==> config.mk <==
export PLATFORM = ihp-sg13g2
export DESIGN_NAME = microseq_ctrl
export DESIGN_NICKNAME = d
export VERILOG_FILES = /design/src/rtl/microseq_ctrl.sv
export SDC_FILE = /design/constraint.sdc
export NUM_CORES = 1
export LEC_CHECK = 0
export ABC_AREA = 1
export CORE_AREA = 22 22 85 88
export CTS_CLUSTER_DIAMETER = 150
export DETAILED_ROUTE_END_ITERATION = 8
export DIE_AREA = 0 0 107 110
export DONT_BUFFER_PORTS = 1
export PLACE_DENSITY_LB_ADDON = 0.3
export SLEW_MARGIN = 40
export SYNTH_ARGS = -nofsm -noshare
export SYNTH_HDL_FRONTEND = slang
export SYNTH_SLANG_ARGS = --single-unit
==> constraint.sdc <==
create_clock -name iCLK -period 0.95 [get_ports iCLK]
set_input_delay 0.19 -clock iCLK [delete_from_list [all_inputs] [get_ports iCLK]]
set_output_delay 0.19 -clock iCLK [all_outputs]
set_load 0.02 [all_outputs]
==> src/rtl/microseq_ctrl.sv <==
// Microprogram sequencer: decodes the current microword into a command for an external microaddress counter.
// Optional return stack for CALL/RET is enabled by defining MICROSEQ_STACK_EN.
module microseq_ctrl #(
  parameter  int AW     = 11,
  parameter  int CW     = 8,
  parameter  int SDEPTH = 4,
  localparam int UW     = 5 + AW + CW
) (
  input  logic          iCLK,
  input  logic          iRESET,
  input  logic [AW-1:0] iUADDR,
  input  logic [UW-1:0] iUWORD,
  input  logic [3:0]    iCOND,
  input  logic          iSTALL,
  input  logic          iRESTART,
  output logic [1:0]    oCMD,
  output logic [AW-1:0] oLDADR,
  output logic [CW-1:0] oCTRL,
  output logic          oHALTED,
  output logic          oERR,
  output logic [3:0]    oSP
);

  typedef enum logic [1:0] {S_RUN, S_DLY, S_HALT, S_ERR} state_t;
  typedef enum logic [1:0] {CMD_HOLD = 2'b00, CMD_INC = 2'b01, CMD_LOAD = 2'b10, CMD_CLR = 2'b11} cmd_t;
  typedef enum logic [2:0] {
    OP_NEXT, OP_JMP, OP_JCOND, OP_CALL, OP_RET, OP_WAITC, OP_DELAY, OP_HALT
  } op_t;

  state_t        state, state_nxt;
  logic [7:0]    dly_cnt;
  op_t           op;
  logic [AW-1:0] target;
  logic [CW-1:0] ctrl_f;
  logic [7:0]    dly_n;
  logic          cond;
  logic          run_go;
  logic          stk_full, stk_empty;
  logic [AW-1:0] ret_addr;

  assign op     = op_t'(iUWORD[UW-1 -: 3]);
  assign target = iUWORD[AW+CW-1:CW];
  assign ctrl_f = iUWORD[CW-1:0];
  assign dly_n  = target[7:0];
  assign cond   = iCOND[iUWORD[UW-4 -: 2]];
  assign run_go = (state == S_RUN) && !iSTALL && !iRESET;

`ifdef MICROSEQ_STACK_EN
  localparam int SW = $clog2(SDEPTH);
  logic [AW-1:0] stack [SDEPTH];
  logic [3:0]    sp;
  logic          push, pop, stk_clr;

  assign stk_full  = (sp == 4'(SDEPTH));
  assign stk_empty = (sp == 4'd0);
  assign ret_addr  = stack[SW'(sp - 4'd1)];
  assign push      = run_go && (op == OP_CALL) && !stk_full;
  assign pop       = run_go && (op == OP_RET) && !stk_empty;
  assign stk_clr   = ((state == S_HALT) || (state == S_ERR)) && iRESTART;

  // NOTE: sequential state uses non-blocking assignments so all registers update from pre-edge values.
  always_ff @(posedge iCLK) begin
    if (iRESET || stk_clr) sp <= '0;
    else if (push)         sp <= sp + 4'd1;
    else if (pop)          sp <= sp - 4'd1;
  end

  // NOTE: stack storage is not reset; sp alone defines which entries are valid.
  always_ff @(posedge iCLK) begin
    if (push) stack[SW'(sp)] <= iUADDR + AW'(1);
  end

  assign oSP = sp;
`else
  logic unused_uaddr;
  assign unused_uaddr = ^iUADDR;
  assign stk_full     = 1'b0;
  assign stk_empty    = 1'b0;
  assign ret_addr     = '0;
  assign oSP          = 4'd0;
`endif

  always_ff @(posedge iCLK) begin
    if (iRESET) state <= S_RUN;
    else        state <= state_nxt;
  end

  always_ff @(posedge iCLK) begin
    if (iRESET)                             dly_cnt <= 8'd0;
    else if (run_go && op == OP_DELAY)      dly_cnt <= dly_n;
    else if (state == S_DLY && !iSTALL)     dly_cnt <= dly_cnt - 8'd1;
  end

  always_comb begin
    state_nxt = state;
    unique case (state)
      S_RUN: if (!iSTALL) begin
        if (op == OP_HALT)                                      state_nxt = S_HALT;
        else if (op == OP_DELAY && dly_n != 8'd0)               state_nxt = S_DLY;
        else if ((op == OP_CALL && stk_full) || (op == OP_RET && stk_empty))
                                                                state_nxt = S_ERR;
      end
      S_DLY:          if (!iSTALL && dly_cnt == 8'd1) state_nxt = S_RUN;
      S_HALT, S_ERR:  if (iRESTART)                   state_nxt = S_RUN;
      default:                                        state_nxt = S_RUN;
    endcase
  end

  // NOTE: every output gets a default first so no path through the case can infer a latch.
  always_comb begin
    oCMD   = CMD_HOLD;
    oLDADR = '0;
    oCTRL  = '0;
    if (iRESET) begin
      oCMD = CMD_CLR;
    end else begin
      unique case (state)
        S_RUN: begin
          oCTRL = ctrl_f;
          if (!iSTALL) begin
            unique case (op)
              OP_NEXT:  oCMD = CMD_INC;
              OP_JMP:   begin oCMD = CMD_LOAD; oLDADR = target; end
              OP_JCOND: if (cond) begin oCMD = CMD_LOAD; oLDADR = target; end
                        else oCMD = CMD_INC;
              OP_CALL:  if (!stk_full) begin oCMD = CMD_LOAD; oLDADR = target; end
`ifdef MICROSEQ_STACK_EN
              OP_RET:   if (!stk_empty) begin oCMD = CMD_LOAD; oLDADR = ret_addr; end
`else
              OP_RET:   oCMD = CMD_INC;
`endif
              OP_WAITC: if (cond) oCMD = CMD_INC;
              OP_DELAY: if (dly_n == 8'd0) oCMD = CMD_INC;
              OP_HALT:  oCMD = CMD_HOLD;
              default:  oCMD = CMD_HOLD;
            endcase
          end
        end
        S_DLY: begin
          oCTRL = ctrl_f;
          if (!iSTALL && dly_cnt == 8'd1) oCMD = CMD_INC;
        end
        S_HALT, S_ERR: if (iRESTART) oCMD = CMD_CLR;
        default: oCMD = CMD_HOLD;
      endcase
    end
  end

  assign oHALTED = (state == S_HALT);
  assign oERR    = (state == S_ERR);

endmodule

Yosys cells after proc, flatten, opt, wreduce, memory -nomap -nowiden
Cells that the tools add are included.

cells by class
  $add $sub $neg = 1
  multiplexer cells = 26
  equality and inequality tests = 15
  magnitude comparators = 1
  reduce and logical (&&, ||, !) cells = 18

operators by type and width
  kind                   number
  $mux W11               4
  $mux W8                4
  $pmux W11 S2           1
  $mux W2                9
  $eq A3 B3 Y1 const B   4
  $pmux W2 S3            2
  $pmux W2 S6            1
  $eq A8 B1 Y1 const B   1
  $logic_not A8 Y1       1
  $reduce_bool A8 Y1     1
  $reduce_or A2 Y1       4
  $sub A8 B1 Y8 const B  1
  $eq A3 B2 Y1 const B   2
  $logic_and A1 B1 Y1    6
  $eq A2 B2 Y1 const B   2
  $mux W1                4
  $ne A2 B2 Y1 const B   2
  $reduce_and A4 Y1      1
  $eq A3 B1 Y1 const B   1
  $logic_not A3 Y1       1
  $lt A2 B3 Y1 const B   1
  $ne A3 B1 Y1 const B   1
  $bmux W1 S2            1
  $eq A2 B1 Y1 const B   1
  other kinds (4)        5

storage, ports and cells
  logic and storage cells = 63
  bits of input ports = 43
  register bits = 10
  output and inout port bits = 27

Longest topological paths before layout
Gate-level depths: netlist (run 1).

  depth after elaboration = 7
  mapped depth = 9
  gate-level depth less buffers = 9

Worst setup path after synthesis (run 1)
No wires, ideal clock.

  path kind = input to output
  from = input iUWORD[19]
  to = output oLDADR[0]
  stages = 9
  path slack = -0.117 ns
  arrival = 0.877 ns
  data required time = 0.760 ns
  buffers on the path = 1
  path through = inv_1 > nand2_1 > nand3_1 > and2_1 > nand2_1 > nand2_1 > nand2b_2 > buf_2 > nor3_1

between the ends
  longest elaborated chain between the ends = 7

RTL lines
  element                        line  source
  from (decl)                    12    input logic [UW-1:0] iUWORD,
  $bmux W1 S2                    45    assign cond = iCOND[iUWORD[UW-4 -: 2]];
  $mux W1 (not written as such)  45
  $mux W11                       124   OP_JCOND: if (cond) begin oCMD = CMD_LOAD; oLDADR = target; end
  $pmux W11 S2                   121   unique case (op)
  $mux W11                       120   if (!iSTALL) begin
  $mux W11                       117   unique case (state)
  $mux W11                       114   if (iRESET) begin
  to (decl)                      17    output logic [AW-1:0] oLDADR,

No other way between the ends. The select of a mux whose other input is x is not followed.

Worst setup path in the final report (run 1)
  from = register state[1]
  to = output oLDADR[9]

between the ends
  longest elaborated chain between the ends = 3

RTL lines
  element                 line  source
  from (decl)             30    state_t state, state_nxt;
  from (signal assigned)  85    else state <= state_nxt;
  $logic_not A2 Y1        117
  $mux W11                117
  $mux W11                114

No other way between the ends.

==> results.yml, run 1 <==
cells_and_area:
  design_area_mm2: 0.002564
  drive_above_1_share: 0.3394
  post-route-util: 0.6345
  nNetsFinal: 266
  syn2layout_area_growth_pct: 44.18
  n_antenna_cell: 0
global_routing:
  antenna_found_initial: 0
  grt_pass1_vias: 1088
  grt_max_degree: 11
  track_usage: 0.05796
  grt_pass1_wl_um: 7401
  grt-ovfl-total: 0
hold_path:
  hp-class: "primary input to register"
  worstHoldStart: "iRESET"
run_status:
  violations: "negative setup slack"
  outcome: "finished, violations left"
timing:
  fin_skew_ns: 0.007871
  fin_setup_tns_ns: -2.887
  whs_ns: 0.07083
  fmax_mhz: 929.2
  period_share: 1.133
  finalHoldViolCount: 0
  slew_headroom: 0.9219
  drv_fanout: 0
  final-max-slew-violation-count: 0
  fin_ws_ns: -0.1262
  fin_crit_ns: 1.076
  rsz0062_at_grt: "true"
  setup_viol: 31
  worst_pin_slew_ns: 0.1958
clock_network:
  clk_path_buf_depth: 2
  cts_made_buffers: 3
  root_buffer: "buf_2"
  hold_buffers: 0
  clock_latency_ns: 0.16
  clkTransAtPathRegs_ns: 0.07
  clock_sink_count: 10
  htree_num_levels: 1
  cts_tree: "built"
critical_path:
  critPathBufInv: 2
  crit_slowest_cell: "dfrbpq_1"
  crit_path_end_kind: "output port"
  path_cells: "nor2_2 -> nand3_1 -> buf_4 -> buf_16 -> nor3_2"
  crit_path_start: "state[1]$_SDFFE_PP0P_"
  worstPathRequired_ns: 0.76
  cp_top_family: "simple AND/OR/NAND/NOR gates"
  start_kind: "register"
  setup.worst_path.class: "register to output port"
  timing.rr.start: "state[1]$_SDFFE_PP0P_"
  slowest_delay_ns: 0.19
  arrival_ns: 0.89
  worstPathMaxFanout: 8
detailed_routing:
  wl_metal4_um: 236
  drt-vias-per-instance: 5.416
  drtIter0Drc: 73
  vias: 1197
  firstDrtPassIters: 4
  metal3_length_um: 2175
  wl_per_cell_um: 23.43
  drc_errors: 0
  detail-route-antenna-nets: 0
  wl_um: 5178
  wl_metal2_um: 2765
synthesis:
  synth_seq_cells: 10
  synth_area_leaders: "dfrbpq_1 (28%), nand2_1 (14%), a21oi_1 (8.7%), inv_1 (7.7%), nor3_1 (6.6%)"
  yosysUniqueCellTypes: 25
  synth.top_cell.area_share: 0.2755
  synth_top_cell_by_area: "dfrbpq_1"
  synth_seq_area_share: 0.2755
  yosysWarnings: 1
  syn_inst: 164
  syn_area_per_cell_um2: 10.84
  netlist_area_mm2: 0.001778
placed_design:
  hpwl_um: 4120
  gp_congestion: 0.6310
  numPortBuffers: 0
  place_area_mm2: 0.002203
pwr:
  ir_worst_vdd_mv: 3.767
  power_density_mw_per_mm2: 451.7
  p_leak_nw: 106.6
floorplanning:
  initial_core_util: 0.4401
  die-area_mm2: 0.01177
  fp-row-count: 17
  die_x_um: 107
  n_tap_cell: 0
  die_y_um: 110
  ios: 70
  coreArea_mm2: 0.004041
flow_run:
  maxCapViolations: 0
==> synthesized netlist by cell type <==
cell      instances
a21oi_1          17
a22oi_1           3
and2_1            2
and3_1            1
buf_1             5
buf_2             1
buf_8             2
dfrbpq_1         10
inv_1            25
inv_4             1
nand2_1          34
nand2_2           3
nand2b_1          3
nand2b_2          1
nand3_1           6
nand4_1           2
nor2_1           13
nor2_2            3
nor2b_1          10
nor2b_2           1
nor3_1           13
o21ai_1           3
tiehi             1
tielo             1
xnor2_1           3
==> layer usage <==
layer	share of wire	vias up	track usage
Metal5	0	-	0
Metal4	0.046	0	0
Metal3	0.42	43	0.08854
Metal2	0.53	535	0.1499
Metal1	-	619	-
==> placed cells by master (no fill, tap or decap), drive strengths merged <==
master / instances
buf: 53
nand2: 37
inv: 26
a21oi: 17
nor2: 16
nor3: 13
nor2b: 11
tiehi: 10
dfrbpq: 10
nand3: 6
tielo: 4
nand2b: 4
o21ai: 3
a22oi: 3
xnor2: 3
and2: 2
nand4: 2
and3: 1
==> worst paths after layout <==
check                             to  slack [ns]  cells after the start
max                        oLDADR[9]       -0.13                      5
min          dly_cnt[1]$_SDFFE_PP0P_        0.07                      1
max reg2reg  dly_cnt[4]$_SDFFE_PP0P_       -0.12                     10
min reg2reg  dly_cnt[2]$_SDFFE_PP0P_        0.31                      2
==> final cells by class <==
cell class,count,area [µm²]
sequential,10,491.7
inverter,26,172.4
timing repair buffer,50,538.9
fill,228,1477
tie,14,101.6
clock buffer,3,27.22
multi-input combinational,118,1232
==> power by group <==
group / internal [W] / switching, W
clock network: 0.0000630 / 0.0000913
registers: 0.000608 / 0.0000136
logic: 0.000164 / 0.000218
==> per-stage QoR <==
step,worst slack [ns],total power [W],std cells
detailed placement,-0.1200,0.0009315,212
global route,-0.2274,0.001210,221
floorplan,-0.02622,0.0008602,176
CTS,-0.1529,0.001127,219
global placement,-0.1058,0.0009224,212
finish,-0.1262,0.001158,221
==> state kept, by name, indices dropped and copies added, names as in the netlist <==
| name | flops |
|---|---|
| dly_cnt | 8 |
| state | 2 |
==> cell families after synthesis <==
kind of cell,count (synthesis),share of synthesized area
AND/OR/NAND/NOR,92,0.4368
buffers and inverters,34,0.1347
AO/OA/AOI/OAI,23,0.1204
flip-flops,10,0.2755
XOR/XNOR,3,0.02449
other,2,0.008164
==> repair_timing <==
| action | in CTS | in global routing |
|---|---|---|
| pin swaps | 13 | 22 |
| gates resized for setup | 31 | 22 |
| endpoints found under the setup margin | 30 | 32 |
| hold endpoints to repair | 0 | 0 |
| setup buffers | 4 | 2 |
(Power assumes the default switching activity.)
==> run 2: changes to the inputs <==
ABC_AREA = unset   (was 1)
==> results.yml, run 2 <==
detailed_routing:
  vias: 1010
  drc_errors: 0
  drtIter0Drc: 104
  drt-vias-per-instance: 6.012
  wl_um: 4761
  firstDrtPassIters: 4
  detail-route-antenna-nets: 0
  wl_per_cell_um: 28.34
timing:
  worst_pin_slew_ns: 0.2014
  whs_ns: 0.06806
  drv_fanout: 0
  fin_skew_ns: 0.001365
  period_share: 1.244
  rsz0062_at_grt: "true"
  fmax_mhz: 846.1
  finalHoldViolCount: 0
  fin_ws_ns: -0.2319
  setup_viol: 32
  fin_crit_ns: 1.182
  slew_headroom: 0.9197
  fin_setup_tns_ns: -4.371
  final-max-slew-violation-count: 0
floorplanning:
  die_y_um: 110
  die_x_um: 107
  initial_core_util: 0.4167
  coreArea_mm2: 0.004041
  fp-row-count: 17
  n_tap_cell: 0
  ios: 70
  die-area_mm2: 0.01177
pwr:
  ir_worst_vdd_mv: 2.586
  power_density_mw_per_mm2: 460.8
  sw_frac_of_total: 0.2245
  pwr-share-seq: 0.605
  power_frac_comb: 0.223
  p_total_w: 0.0009857
  switchingPower_w: 0.0002213
  p_int_w: 0.0007643
  p_leak_nw: 129.6
  power_frac_clock: 0.172
clock_network:
  clk_path_buf_depth: 2
  cts_made_buffers: 3
  root_buffer: "buf_2"
  htree_num_levels: 1
  hold_buffers: 0
  clock_sink_count: 10
  cts_tree: "built"
  clkTransAtPathRegs_ns: 0.06
  clock_latency_ns: 0.16
synthesis:
  synthMuxAreaShare: 0.02263
  synth_most_common_cell: "and2_1"
  yosysUniqueCellTypes: 32
  synth_top_cell_by_area: "dfrbpq_1"
  synth_xor_area_frac: 0.02586
  netlist_area_mm2: 0.001684
  synth_seq_cells: 10
  syn_inst: 123
  synth_seq_area_share: 0.2910
  synth_ff_type: "dfrbpq_1"
  synth_area_leaders: "dfrbpq_1 (29%), and2_1 (12%), a21oi_1 (6.5%), o21ai_1 (5.4%), a21oi_2 (4.3%)"
  synth.top_cell.area_share: 0.2910
  synthTopCellsByCount: "and2_1 (23), a21oi_1 (12), dfrbpq_1 (10), o21ai_1 (10)"
  synth_comb_area_leader: "simple AND/OR/NAND/NOR gates"
  synth_compound_area_frac: 0.1745
  syn_area_per_cell_um2: 13.69
  yosysWarnings: 1
  synthSimpleGateAreaFrac: 0.3718
global_routing:
  grt_pass1_wl_um: 6998
  grt_pass1_vias: 962
  grt_max_degree: 11
  antenna_found_initial: 0
  track_usage: 0.05697
  grt-ovfl-total: 0
flow_run:
  maxCapViolations: 0
cells_and_area:
  n_antenna_cell: 0
  final_cell_mix: "buf_1 (26), and2_2 (21), o21ai_1 (10), tiehi (10), a21oi_1 (9)"
  multi_input_area_mm2: 0.001070
  syn2layout_area_growth_pct: 27.05
  largest_reg_flops: 8
  seq_area_um2: 493.5
  reg_top3: "dly_cnt (8), state (2)"
  mostFrequentLayoutCell: "buf_1"
  nNetsFinal: 212
  post-route-util: 0.5294
  fillers: 246
  drive_above_1_share: 0.3393
  largest_register: "dly_cnt"
run_status:
  outcome: "finished, violations left"
  violations: "negative setup slack"
critical_path:
  r2r_cells: 8
  worstPathRequired_ns: 0.76
  setup.worst_path.class: "register to output port"
  arrival_ns: 0.99
  start_kind: "register"
  worstPathMaxFanout: 8
  crit_path_end_kind: "output port"
hold_path:
  whs_path_depth: 1
  hp-class: "primary input to register"
placed_design:
  hpwl_um: 3920
  gp_congestion: 0.6464
  numPortBuffers: 0
  pre_cts_ws_ns: -0.1587
-- run 2: changes by cell type after synthesis, moves of 3 or more --
cell     delta
nand2_1    -29
nand4_1     +3
and3_1      +3
and2_1     +21
nor3_1     -10
inv_1      -19
nor2b_1     -9
o21ai_1     +7
nor4_1      +3
a21oi_2     +5
a21oi_1     -5
nor2_1     -10
-- run 2: logic make-up after synthesis --
logic type	Yosys count
multiplexers	1
flip-flops	10
XOR/XNOR	3
AND/OR/NAND/NOR	63
other	2
buffers and inverters	15
AO/OA/AOI/OAI	29
-- run 2: through the flow --
step,cells,area [µm²]
finish,168,2139
global route,168,2139
CTS,167,2085
detailed placement,153,1860
global placement,153,1860
floorplan,135,1796
-- run 2: layout make-up --
cell class                 instances  area share
timing repair buffer              38      0.1900
multi-input combinational         96      0.5004
clock buffer                       4     0.01612
tie                               14     0.04750
inverter                           6     0.01527
sequential                        10      0.2307
-- run 2: final timing paths --
kind                                               from                       to  slack (ns)
worst max-delay path              state[0]$_SDFFE_PP0P_                oLDADR[1]       -0.23
worst max register to register    state[0]$_SDFFE_PP0P_  dly_cnt[2]$_SDFFE_PP0P_       -0.13
worst min register to register  dly_cnt[6]$_SDFFE_PP0P_  dly_cnt[6]$_SDFFE_PP0P_        0.32
worst min-delay path                             iRESET  dly_cnt[0]$_SDFFE_PP0P_        0.07
-- run 2: repair_timing --
item,in CTS,in global routing
pin swaps,22,9
resized for setup,28,6
setup endpoints to repair,32,32
setup buffers,11,2
-- run 2: worst max-delay path, cell delays in order (launching register included) --
cell and delay, ns:
dfrbpq_2 0.20, nor3_2 0.12, nand2b_1 0.11, nor3_2 0.12, buf_2 0.13, and2_2 0.15
-- run 2: power by group through the flow --
stage | sequential (W) | clock, W | combinational [W]
after floorplan | 0.000607 | 0 | 0.000142
after global placement | 0.000606 | 0 | 0.000173
after detailed placement | 0.000606 | 0 | 0.000175
after CTS | 0.000596 | 0.000174 | 0.000206
after global routing | 0.000597 | 0.000187 | 0.000238
final | 0.000597 | 0.000169 | 0.000220
-- run 2: layer usage --
layer | vias to the layer above | wire length (µm) | share of wire | track usage
Metal5 | - | 0 | 0 | 0
Metal4 | 0 | 269 | 0.057 | 0.004493
Metal3 | 37 | 1928 | 0.40 | 0.08089
Metal2 | 462 | 2563 | 0.54 | 0.1507
Metal1 | 511 | - | - | -
